[config.mk]
export PLATFORM = asap7
export DESIGN_NAME = nand_prog_seq
export DESIGN_NICKNAME = d
export VERILOG_FILES = /design/src/rtl/nand_prog_seq.sv
export SDC_FILE = /design/constraint.sdc
export NUM_CORES = 1
export LEC_CHECK = 0
export ABC_AREA = 1
export BUFFER_PORTS_ARGS = -buffer_cell BUFx2_ASAP7_75t_R
export CORE_MARGIN = 1
export CORE_UTILIZATION = 40
export CORNER = TC
export DETAILED_ROUTE_END_ITERATION = 7
export PLACE_DENSITY = 0.59
export REMOVE_ABC_BUFFERS = 1
export SYNTH_ARGS = -nofsm -noshare
export SYNTH_HDL_FRONTEND = slang
export SYNTH_SLANG_ARGS = --single-unit
[constraint.sdc]
# times in ps, capacitances in fF
create_clock -name clk -period 440 [get_ports clk]
set_clock_uncertainty 20 [all_clocks]
set_input_delay 22 -clock clk [delete_from_list [all_inputs] [get_ports clk]]
set_output_delay 22 -clock clk [all_outputs]
set_load 2 [all_outputs]
[src/rtl/nand_prog_seq.sv]
// nand_prog_seq: sequencer for one NAND page-program operation.
// Drives the toggle engine via a req/ack bus-cycle handshake.
module nand_prog_seq #(
  parameter int PAGE_BYTES = 2048,
  parameter int TWB_CYCLES = 16,
  parameter int RB_TIMEOUT = 120000
) (
  input  logic        clk,
  input  logic        reset,
  input  logic        prog_start,
  input  logic [11:0] col_addr,
  input  logic [23:0] row_addr,
  input  logic [11:0] byte_count,
  input  logic        buf_valid,
  input  logic [7:0]  buf_data,
  output logic        buf_rd,
  input  logic        NandReady,
  output logic        cyc_req,
  output logic [1:0]  cyc_type,
  output logic [7:0]  cyc_data,
  input  logic        cyc_ack,
  input  logic [7:0]  cyc_rdata,
  output logic        busy,
  output logic        WriteDone,
  output logic        prog_fail,
  output logic        timeout_err,
  output logic [3:0]  state_dbg
);

  typedef enum logic [3:0] {
    IDLE    = 4'd0,
    CMD80   = 4'd1,
    ADDR    = 4'd2,
    DATA    = 4'd3,
    CMD10   = 4'd4,
    TWB     = 4'd5,
    WAIT_RB = 4'd6,
    CMD70   = 4'd7,
    STAT    = 4'd8,
    DONE    = 4'd9
  } state_t;

  localparam logic [1:0] T_CMD = 2'b00;
  localparam logic [1:0] T_ADR = 2'b01;
  localparam logic [1:0] T_DWR = 2'b10;
  localparam logic [1:0] T_DRD = 2'b11;

  localparam logic [12:0] PB = 13'(PAGE_BYTES);
  localparam logic [19:0] TWB_LAST = 20'(TWB_CYCLES - 1);
  localparam logic [19:0] RB_LAST = 20'(RB_TIMEOUT - 1);

  state_t      state, state_n;
  logic        req_n, rd_n, busy_n;
  logic        done_n, fail_n, tmo_n;
  logic [1:0]  type_n;
  logic [7:0]  data_n;
  logic [11:0] col_q, col_n;
  logic [23:0] row_q, row_n;
  logic [11:0] max_q, max_n;
  logic [11:0] bcnt_q, bcnt_n;
  logic [2:0]  acnt_q, acnt_n;
  logic [19:0] tcnt_q, tcnt_n;
  logic        rb_meta, rb_sync;
  logic        acked;
  logic [7:0]  addr_byte;

  assign acked = cyc_req & cyc_ack;
  assign state_dbg = state;

  // two-flop synchronizer for the asynchronous R/B# pin
  always_ff @(posedge clk or negedge reset) begin
    if (!reset) begin
      rb_meta <= 1'b0;
      rb_sync <= 1'b0;
    end else begin
      rb_meta <= NandReady;
      rb_sync <= rb_meta;
    end
  end

  // address byte for the current address cycle
  always_comb begin
    addr_byte = 8'h00;
    unique case (acnt_q)
      3'd0: addr_byte = col_q[7:0];
      3'd1: addr_byte = {4'h0, col_q[11:8]};
      3'd2: addr_byte = row_q[7:0];
      3'd3: addr_byte = row_q[15:8];
      3'd4: addr_byte = row_q[23:16];
      default: addr_byte = 8'h00;
    endcase
  end

  // next-state and next-output logic
  always_comb begin
    state_n = state;
    req_n   = cyc_req;
    type_n  = cyc_type;
    data_n  = cyc_data;
    rd_n    = 1'b0;
    busy_n  = busy;
    done_n  = 1'b0;
    fail_n  = prog_fail;
    tmo_n   = timeout_err;
    col_n   = col_q;
    row_n   = row_q;
    max_n   = max_q;
    bcnt_n  = bcnt_q;
    acnt_n  = acnt_q;
    tcnt_n  = tcnt_q;
    if (acked) req_n = 1'b0;
    case (state)
      IDLE: begin
        if (prog_start) begin
          col_n   = col_addr;
          row_n   = row_addr;
          max_n   = ({1'b0, byte_count} > PB) ? PB[11:0] : byte_count;
          fail_n  = 1'b0;
          tmo_n   = 1'b0;
          busy_n  = 1'b1;
          bcnt_n  = 12'd0;
          acnt_n  = 3'd0;
          tcnt_n  = 20'd0;
          req_n   = 1'b1;
          type_n  = T_CMD;
          data_n  = 8'h80;
          state_n = CMD80;
        end
      end
      CMD80: begin
        if (acked) state_n = ADDR;
      end
      ADDR: begin
        if (acked) begin
          if (acnt_q == 3'd4) begin
            acnt_n  = 3'd0;
            state_n = (max_q == 12'd0) ? CMD10 : DATA;
          end else begin
            acnt_n = acnt_q + 3'd1;
          end
        end else if (!cyc_req) begin
          req_n  = 1'b1;
          type_n = T_ADR;
          data_n = addr_byte;
        end
      end
      DATA: begin
        if (acked) begin
          bcnt_n = bcnt_q + 12'd1;
          if (bcnt_q + 12'd1 == max_q) state_n = CMD10;
        end else if (buf_rd) begin
          req_n  = 1'b1;
          type_n = T_DWR;
        end else if (!cyc_req && buf_valid) begin
          rd_n   = 1'b1;
          data_n = buf_data;
        end
      end
      CMD10: begin
        if (acked) begin
          tcnt_n  = 20'd0;
          state_n = TWB;
        end else if (!cyc_req) begin
          req_n  = 1'b1;
          type_n = T_CMD;
          data_n = 8'h10;
        end
      end
      TWB: begin
        if (tcnt_q == TWB_LAST) begin
          tcnt_n  = 20'd0;
          state_n = WAIT_RB;
        end else begin
          tcnt_n = tcnt_q + 20'd1;
        end
      end
      WAIT_RB: begin
        if (rb_sync) begin
          tcnt_n  = 20'd0;
          state_n = CMD70;
        end else if (tcnt_q == RB_LAST) begin
          tcnt_n  = 20'd0;
          fail_n  = 1'b1;
          tmo_n   = 1'b1;
          done_n  = 1'b1;
          state_n = DONE;
        end else begin
          tcnt_n = tcnt_q + 20'd1;
        end
      end
      CMD70: begin
        if (acked) begin
          state_n = STAT;
        end else if (!cyc_req) begin
          req_n  = 1'b1;
          type_n = T_CMD;
          data_n = 8'h70;
        end
      end
      STAT: begin
        if (acked) begin
          fail_n  = cyc_rdata[0];
          done_n  = 1'b1;
          state_n = DONE;
        end else if (!cyc_req) begin
          req_n  = 1'b1;
          type_n = T_DRD;
          data_n = 8'h00;
        end
      end
      DONE: begin
        busy_n  = 1'b0;
        state_n = IDLE;
      end
      default: state_n = IDLE;
    endcase
  end

  // state, counters and registered outputs
  always_ff @(posedge clk or negedge reset) begin
    if (!reset) begin
      state       <= IDLE;
      cyc_req     <= 1'b0;
      cyc_type    <= 2'b00;
      cyc_data    <= 8'h00;
      buf_rd      <= 1'b0;
      busy        <= 1'b0;
      WriteDone   <= 1'b0;
      prog_fail   <= 1'b0;
      timeout_err <= 1'b0;
      col_q       <= 12'd0;
      row_q       <= 24'd0;
      max_q       <= 12'd0;
      bcnt_q      <= 12'd0;
      acnt_q      <= 3'd0;
      tcnt_q      <= 20'd0;
    end else begin
      state       <= state_n;
      cyc_req     <= req_n;
      cyc_type    <= type_n;
      cyc_data    <= data_n;
      buf_rd      <= rd_n;
      busy        <= busy_n;
      WriteDone   <= done_n;
      prog_fail   <= fail_n;
      timeout_err <= tmo_n;
      col_q       <= col_n;
      row_q       <= row_n;
      max_q       <= max_n;
      bcnt_q      <= bcnt_n;
      acnt_q      <= acnt_n;
      tcnt_q      <= tcnt_n;
    end
  end

endmodule

==> flow_summary_export.csv, run 1 <==
group,metric,value,unit
power,ir_drop,3.95,mV
clocking,cts_tree,"done",
clocking,path_clk_slew,34,ps
die,ios,90,
logic_synthesis,mappedNetlistArea,94.1,sq um
logic_synthesis,synth_warnings,1,
worst_setup_path,crit_start,"state_dbg[1]",
sta,finalMaxSlewViolations,0,
finish,syn_to_final_growth,32.2,%
drt,routedWlPerCell,1.77,microns
drt,wl_m4,143,microns
placed_design,gp_congestion,0.578,
worst_setup_path,crit_arrival,456,ps
run,max_cap_viol_count,0,
clocking,cts_root_buf,"BUFx4",
global_route,grt_pass1_wl,3.50,mm
drt,wl_m2,841,microns
finish,final_cells,1212,
finish,layout_commonest_cell,"BUFx2",
clocking,worstSkewPairLatency,70,ps
clocking,cts.sinks,105,
drt,drtAntennaViolNets,0,
worst_setup_path,endpoint_kind,"register",
die,die_h,17.3,microns
power,leakagePower,89.0,nW
worst_setup_path,crit_slowest_cell,"DFFASRHQNx1",
drt,wl,2.15,mm
clocking,h-tree-depth,3,
finish,drive_gt1_frac,0.351,
drt,dr_wl_m3,1.09,mm
global_route,grt_pass1_vias,7289,
placed_design,dpl.hpwl,1.52,mm
die,die_w,17.3,microns
worst_setup_path,worst_path_largest_cell_delay,88,ps
worst_setup_path,cp_max_fo,30,
logic_synthesis,netlist_instances,704,
die,die-area,301,sq um
sta,hold_violations,0,
finish,final_cell_mix,"BUFx2, INVx1, DFFASRHQNx1, TIEHIx1, NOR2x1",
logic_synthesis,avgSynthCellArea,0.134,sq um
worst_setup_path,critPathRequiredTime,475,ps
drt,drt_iter0_drc,132,
drt,drt-pass1-iter-count,3,
die,start_util,0.407,
die,coreArea,231,sq um
worst_setup_path,crit_type,"reg2reg",
worst_setup_path,rr_worst_depth,10,
global_route,grt_max_degree,59,
worst_setup_path,crit_chain,"AND2x4, AND2x2, BUFx3, INVx1, AO21x1, AOI211x1, BUFx6f, NOR2x1, AOI21x1, BUFx2",
worst_setup_path,r2r_start,"state_dbg[1]",
worst_hold_path,min_from,"buf_valid",
logic_synthesis,ys_seq_area_frac,0.423,
sta,finalSetupViolCount,0,
sta,tightest_slew,234,ps
logic_synthesis,ys.flop_type,"DFFASRHQNx1",
drt,vias_per_cell,6.24,
worst_hold_path,hold_class,"in2reg",
logic_synthesis,async_flop_share,1.00,
finish,final_nets,1165,
sta,relSlewSlack,0.269,
logic_synthesis,ys_types,39,
global_route,grt_util_all_layers,0.0890,
sta,rsz0062_at_grt,"false",
worst_setup_path,rrSetupSlack,18,ps
finish,final_core_util,0.539,
status,status,"completed",
power,total_power,1.48,mW
drt,num_vias,7562,
worst_setup_path,r2r_end,"cyc_data[3]",
worst_hold_path,hold-path-cell-count,6,
sta,period_minus_slack,422,ps
worst_hold_path,min_to,"buf_rd",
placed_design,dp_cells,992,
placed_design,portBuffers,82,
finish,fin_area,124,sq um
die,fp-row-count,56,
logic_synthesis,ys_seq_elements,105,
worst_setup_path,worst_setup_path_start_kind,"register",
sta,clock.fmax,2370,MHz
drt,drc,0,
clocking,cts_buffers,9,
sta,post-route-period-util,0.959,
power,powerDensity,11900,nW/um^2
finish,n_antenna_cell,0,
clocking,max-clock-path-buffers,2,
global_route,globalRoute.totalOverflow,0,
placed_design,placed_area,107,sq um
==> critical path, delay by kind of cell, from the launching register on <==
kind                   cells  cell delay, ps
buffers and inverters      4             124
AO/OA/AOI/OAI              3              91
flip-flops                 1              88
AND/OR/NAND/NOR            3              75
==> worst max-delay path by stage <==
| stage | endpoint | slack [ps] |
|---|---|---|
| 2_1_floorplan | acnt_q[2] | -144 |
| 3_3_place_gp | cyc_data[3] | 42 |
| 3_5_place_dp | cyc_data[6] | 39 |
| 4_1_cts | cyc_data[2] | 20 |
| 5_1_grt | cyc_data[2] | 2 |
| 6_report | cyc_data[3] | 18 |
==> report_power, final <==
group	switching [mW]	internal, mW
sequential	0.0628	0.370
clock	0.108	0.0483
combinational	0.494	0.400
total	0.665	0.818
==> timing repair <==
action / in CTS / in global routing
hold endpoints to repair: 107 / 2
hold buffers: 202 / 2
endpoints found under the setup margin: 0 / 0
resized for setup: 0 / 0
setup buffers: 0 / 0
==> cell type report <==
type,instances,area [sq um]
inverter,125,5.60
timing repair buffer,301,22.3
tap,112,3.27
fill,1260,107
clock buffer,9,0.919
tie,105,4.59
sequential,105,39.8
clock inverter,7,1.39
multi-input combinational,448,46.6
==> cell families (layout without fill, tap and decap cells) <==
group	count (synthesis)	after routing	share of synthesized area
flip-flops	105	105	0.423
other	1	105	0.000465
AND/OR/NAND/NOR	267	267	0.275
AO/OA/AOI/OAI	165	165	0.193
XOR/XNOR	16	16	0.0273
buffers and inverters	150	442	0.0815
==> sequential cells by signal, summed over array words and instances (netlist names), 3 cells and up <==
| signal | cells |
|---|---|
| row_q | 24 |
| tcnt_q | 20 |
| bcnt_q | 12 |
| col_q | 12 |
| max_q | 12 |
| cyc_data | 8 |
| state_dbg | 4 |
| acnt_q | 3 |
==> routing by layer <==
layer  vias up  share of wire  global-route usage
M7           -              0                   0
M5           0          0.031              0.0220
M4          71          0.067              0.0178
M1        3001              -                   -
M2        4165           0.39               0.208
M3         325           0.51               0.186
M6           0              0                   0
==> through the flow <==
step,setup WS (ps),hold WS (ps),setup TNS (ps)
after detailed placement,39.2,7.66,0
after global routing,1.97,0.240,0
after global placement,41.8,7.57,0
final,18.1,2.61,0
after CTS,19.6,-3.79,0
after floorplan,-144,-19.2,-2974
==> synthesized netlist by cell type, types with 3 or more instances <==
master | count | area, sq um
AOI21x1 | 22 | 2.57
OR4x1 | 3 | 0.306
OA211x2 | 6 | 0.700
OAI22x1 | 6 | 0.875
NAND2x2 | 7 | 1.02
OA21x2 | 7 | 0.714
NOR2x1 | 65 | 5.69
NAND3x1 | 14 | 2.25
NOR2x2 | 7 | 1.02
DFFASRHQNx1 | 105 | 39.8
BUFx6f | 3 | 0.437
INVx1 | 121 | 5.29
BUFx2 | 20 | 1.46
AND3x1 | 53 | 4.64
XOR2x2 | 15 | 2.41
NOR3x1 | 4 | 0.642
AOI211x1 | 3 | 0.525
AO21x1 | 63 | 5.51
AO32x1 | 16 | 1.87
AND4x1 | 14 | 1.43
AND2x2 | 18 | 1.57
OAI21x1 | 21 | 2.45
AOI22x1 | 5 | 0.729
OR3x1 | 14 | 1.22
NAND2x1 | 63 | 5.51
AO22x1 | 13 | 1.71
Power figures use the tool's default switching activity.
==> run 2, diff against run 1 <==
Settings changed: PLACE_DENSITY 0.59 to unset.
==> run 2 against run 1 <==
Fmax increased by 0.51%. Clock-buffer cell count stayed put. Combinational power up 0.7%. Utilization up 0.24 points. Total power grew 0.78%. Global-route usage is 0.22 points lower. Largest power group unchanged. Critical path depth did not move.
==> flow_summary_export.csv, run 2 (same netlist as run 1, synthesis figures left out) <==
group,metric,value,unit
worst_setup_path,crit_slowest_cell,"DFFASRHQNx1",
drt,drtAntennaViolNets,0,
die,fp-row-count,56,
sta,finalMaxSlewViolations,0,
finish,syn_to_final_growth,32.8,%
sta,period_minus_slack,420,ps
die,start_util,0.407,
global_route,grt_util_all_layers,0.0868,
finish,layout_commonest_cell,"BUFx2",
drt,drt-pass1-iter-count,4,
clocking,cts.sinks,105,
drt,wl,2.11,mm
finish,largest_reg_flops,24,
die,die_w,17.3,microns
worst_setup_path,worst_setup_path_start_kind,"register",
worst_setup_path,crit_arrival,470,ps
sta,clock.fmax,2380,MHz
finish,multi_input_area,46.6,sq um
clocking,cts_tree,"done",
sta,tightest_slew,141,ps
worst_setup_path,crit_type,"reg2reg",
die,coreArea,231,sq um
drt,vias_per_cell,6.30,
worst_hold_path,hold_class,"in2reg",
clocking,worstSkewPairLatency,71,ps
worst_setup_path,rr_worst_depth,10,
die,ios,90,
finish,final_nets,1168,
worst_setup_path,rrSetupSlack,20,ps
global_route,globalRoute.totalOverflow,0,
power,total_power,1.49,mW
power,leakagePower,89.8,nW
global_route,grt_pass1_wl,3.44,mm
worst_setup_path,r2r_end,"max_q[3]",
clocking,cts_root_buf,"BUFx4",
power,powerDensity,12000,nW/um^2
finish,seqCellArea,39.8,sq um
finish,fill_cells,1240,
die,die-area,301,sq um
clocking,max-clock-path-buffers,2,
finish,n_antenna_cell,0,
worst_setup_path,critPathRequiredTime,490,ps
drt,drt_iter0_drc,187,
finish,largest_registers,"row_q x24, tcnt_q x20",
clocking,h-tree-depth,3,
worst_setup_path,crit_chain,"AND2x4, AND2x2, NAND2x1, BUFx3, INVx1, BUFx3, NAND2x1, BUFx2, OAI22x1, BUFx2",
die,die_h,17.3,microns
drt,routedWlPerCell,1.74,microns
finish,final_cell_mix,"BUFx2, INVx1, DFFASRHQNx1, TIEHIx1, NOR2x1",
finish,drive_gt1_frac,0.353,
drt,num_vias,7649,
worst_setup_path,crit_start,"state_dbg[1]",
sta,relSlewSlack,0.560,
global_route,grt_pass1_vias,7296,
worst_setup_path,cp_max_fo,39,
worst_setup_path,r2r_start,"state_dbg[1]",
status,status,"completed",
run,max_cap_viol_count,0,
clocking,cts_buffers,9,
sta,whs,4.34,ps
finish,final_core_util,0.541,
sta,hold_violations,0,
placed_design,gp_congestion,0.556,
drt,drc,0,
clocking,path_clk_slew,35,ps
global_route,grt_max_degree,67,
finish,top_register,"row_q",
worst_setup_path,cp-endpoint,"max_q[3]",
sta,rsz0062_at_grt,"false",
sta,post-route-period-util,0.954,
sta,finalSetupViolCount,0,
placed_design,dpl.hpwl,1.45,mm
worst_setup_path,endpoint_kind,"register",
power,ir_drop,3.96,mV
worst_setup_path,worst_path_largest_cell_delay,96,ps
placed_design,portBuffers,82,
run 2: how the worst min path moves through the flow:
stage | depth (start not counted) | startpoint | slack, ps | end
floorplan | 0 | reset | -19 | WriteDone
global placement | 1 | NandReady | 8 | rb_meta
detailed placement | 1 | NandReady | 8 | rb_meta
CTS | 5 | byte_count[9] | -2 | max_q[9]
global route | 5 | byte_count[11] | 1 | max_q[11]
finish | 6 | buf_data[6] | 4 | cyc_data[6]
run 2: metal layers:
metal,share of wire,up-vias,wire length [microns],GRT usage
M5,0.032,0,68,0.0224
M2,0.41,4219,870,0.214
M3,0.49,356,1030,0.173
M1,-,3007,-,-
M7,0,-,0,0
M6,0,0,0,0
M4,0.067,67,142,0.0150
run 2: repair_timing:
| item | 4_1_cts | 5_1_grt |
|---|---|---|
| endpoints found under the setup margin | 0 | 4 |
| setup buffers | 0 | 6 |
| hold buffers | 202 | 3 |
| hold endpoints to repair | 126 | 3 |
run 2: through the flow:
stage | std cells | setup TNS [ps] | worst slack, ps | cell area (sq um)
floorplan | 783 | -2974 | -144 | 96.6
global placement | 988 | 0 | 32.4 | 107
detailed placement | 988 | 0 | 25.9 | 107
CTS | 1206 | 0 | 8.40 | 124
global route | 1215 | 0 | 1.51 | 125
finish | 1215 | 0 | 20.2 | 125
run 2: critical path: cells and delay by family, from the launching register on:
kind | cells | cell delay [ps]
buffers and inverters | 5 | 179
and+or+nand+nor | 4 | 105
DFF | 1 | 96
AOI/OAI and AO/OA | 1 | 11
run 2: cell type report:
cell class	count	area share
repair buffers	304	0.181
multi-input cells	448	0.373
well taps	112	0.0261
flip-flops and latches	105	0.318
clock buffers	9	0.00735
clock inverters	7	0.0127
tie cells	105	0.0367
inverters	125	0.0448
run 2: power by group:
group,internal (mW),switching (mW)
Clock,0.0496,0.113
Combinational,0.405,0.495
Sequential,0.369,0.0629
==> run 3, diff against run 2 <==
Settings changed: RECOVER_POWER set to 50.
==> run 3 against run 2 <==
Wire length rose by 0.19%. Total power about the same. Clock-buffer cell count unchanged. Sequential share of layout area barely moved. Via count about the same. Global-route usage is the same. Fmax hardly changed. Sequential power about the same. First-iteration DRC count is 2.1% lower. Hold slack worse by 0.071 ps.
==> flow_summary_export.csv, run 3 (same netlist as run 1, synthesis figures left out) <==
group,metric,value,unit
worst_setup_path,critPathRequiredTime,490,ps
sta,fin_ws,20.0,ps
clocking,cts.sinks,105,
placed_design,portBuffers,82,
sta,period_minus_slack,420,ps
die,die_h,17.3,microns
worst_setup_path,endpoint_kind,"register",
finish,n_antenna_cell,0,
worst_setup_path,cp_max_fo,39,
clocking,cts_root_buf,"BUFx4",
clocking,max-clock-path-buffers,2,
power,leakagePower,89.4,nW
power,clkPwrFrac,0.109,
drt,wl_m4,143,microns
sta,clock.fmax,2380,MHz
die,start_util,0.407,
die,fp-row-count,56,
power,power_frac_comb,0.602,
global_route,grt_pass1_wl,3.44,mm
drt,drtAntennaViolNets,0,
finish,top_register,"row_q",
drt,drc,0,
worst_setup_path,worst_setup_path_start_kind,"register",
power,ir_drop,3.96,mV
placed_design,gp_congestion,0.556,
finish,final_core_util,0.540,
drt,drt-pass1-iter-count,4,
sta,finalMaxSlewViolations,0,
clocking,cts_tree,"done",
finish,multi_input_area,46.6,sq um
finish,syn_to_final_growth,32.6,%
global_route,grt_max_degree,67,
status,status,"completed",
clocking,h-tree-depth,3,
die,die_w,17.3,microns
worst_setup_path,crit_type,"reg2reg",
power,powerDensity,12000,nW/um^2
global_route,grt_pass1_vias,7296,
finish,seqCellArea,39.8,sq um
sta,hold_violations,0,
die,die-area,301,sq um
die,coreArea,231,sq um
sta,finalSetupViolCount,0,
power,p_sw,0.671,mW
drt,num_vias,7650,
run,max_cap_viol_count,0,
drt,vias_per_cell,6.30,
drt,wl,2.12,mm
finish,final_nets,1168,
sta,rsz0062_at_grt,"false",
power,p_seq_frac,0.289,
power,p_int,0.823,mW
power,p_sw_frac,0.449,
die,ios,90,
placed_design,dpl.hpwl,1.45,mm
sta,post-route-period-util,0.955,
sta,tightest_slew,316,ps
global_route,grt_util_all_layers,0.0868,
placed_design,place_ws,25.9,ps
drt,dr_wl_m3,1.04,mm
finish,fill_cells,1238,
global_route,globalRoute.totalOverflow,0,
clocking,path_clk_slew,35,ps
clocking,worstSkewPairLatency,71,ps
drt,routedWlPerCell,1.74,microns
drt,wl_m2,870,microns
sta,relSlewSlack,0.0128,
finish,drive_gt1_frac,0.353,
drt,drt_iter0_drc,183,
finish,largest_reg_flops,24,
worst_setup_path,crit_arrival,470,ps
clocking,cts_buffers,9,
finish,final_cell_mix,"BUFx2, INVx1, DFFASRHQNx1, TIEHIx1, NOR2x1",
finish,layout_commonest_cell,"BUFx2",
worst_hold_path,hold_class,"in2reg",
finish,largest_registers,"row_q x24, tcnt_q x20",
-- run 3: what timing repair did --
item	in CTS	in global routing
setup endpoints to repair	0	4
hold buffers	202	3
hold endpoints to repair	126	3
setup buffers	0	6
-- run 3: final timing paths --
kind / startpoint / cells past startpoint / slack (ps) / to
max: state_dbg[1] / 10 / 20 / max_q[3]
min: buf_data[6] / 6 / 4 / cyc_data[6]
max reg2reg: state_dbg[1] / 10 / 20 / max_q[3]
min reg2reg: rb_meta / 1 / 27 / rb_sync
max in group asynchronous: reset / 6 / 256 / cyc_data[4]
min in group asynchronous: reset / 6 / 41 / state_dbg[3]
-- run 3: layout make-up --
| type | instances | area share |
|---|---|---|
| Tap cell | 112 | 0.0262 |
| Clock inverter | 7 | 0.0127 |
| Clock buffer | 9 | 0.00736 |
| Tie cell | 105 | 0.0368 |
| Multi-Input combinational cell | 448 | 0.373 |
| Timing Repair Buffer | 304 | 0.180 |
| Sequential cell | 105 | 0.319 |
| Inverter | 125 | 0.0448 |
-- run 3: power groups by stage --
stage | registers (mW) | logic (mW) | clock network, mW
CTS | 0.434 | 0.886 | 0.165
global placement | 0.441 | 0.789 | 0
global route | 0.438 | 0.946 | 0.173
finish | 0.432 | 0.899 | 0.162
detailed placement | 0.443 | 0.793 | 0
floorplan | 0.440 | 0.650 | 0
-- run 3: worst max-delay path, cell delays in order (launching register included) --
cell and delay (ps):
DFFASRHQNx1 96, AND2x4 43, AND2x2 26, NAND2x1 13
BUFx3 59, INVx1 24, BUFx3 49, NAND2x1 23
BUFx2 24, OAI22x1 11, BUFx2 23
-- run 3: per-layer routing --
layer / part of all wire / up-vias / global-route usage
M1: - / 3007 / -
M2: 0.41 / 4221 / 0.214
M4: 0.068 / 71 / 0.0150
M3: 0.49 / 351 / 0.173
M6: 0 / 0 / 0
M5: 0.032 / 0 / 0.0224
M7: 0 / - / 0
-- run 3: per-stage QoR --
stage	power, mW	hold WS [ps]	setup TNS [ps]	instances	cell area, sq um
detailed placement	1.24	8.29	0	988	107
finish	1.49	4.27	0	1215	125
CTS	1.48	-2.32	0	1206	124
floorplan	1.09	-19.2	-2974	783	96.6
global route	1.56	1.30	0	1215	125
global placement	1.23	8.22	0	988	107
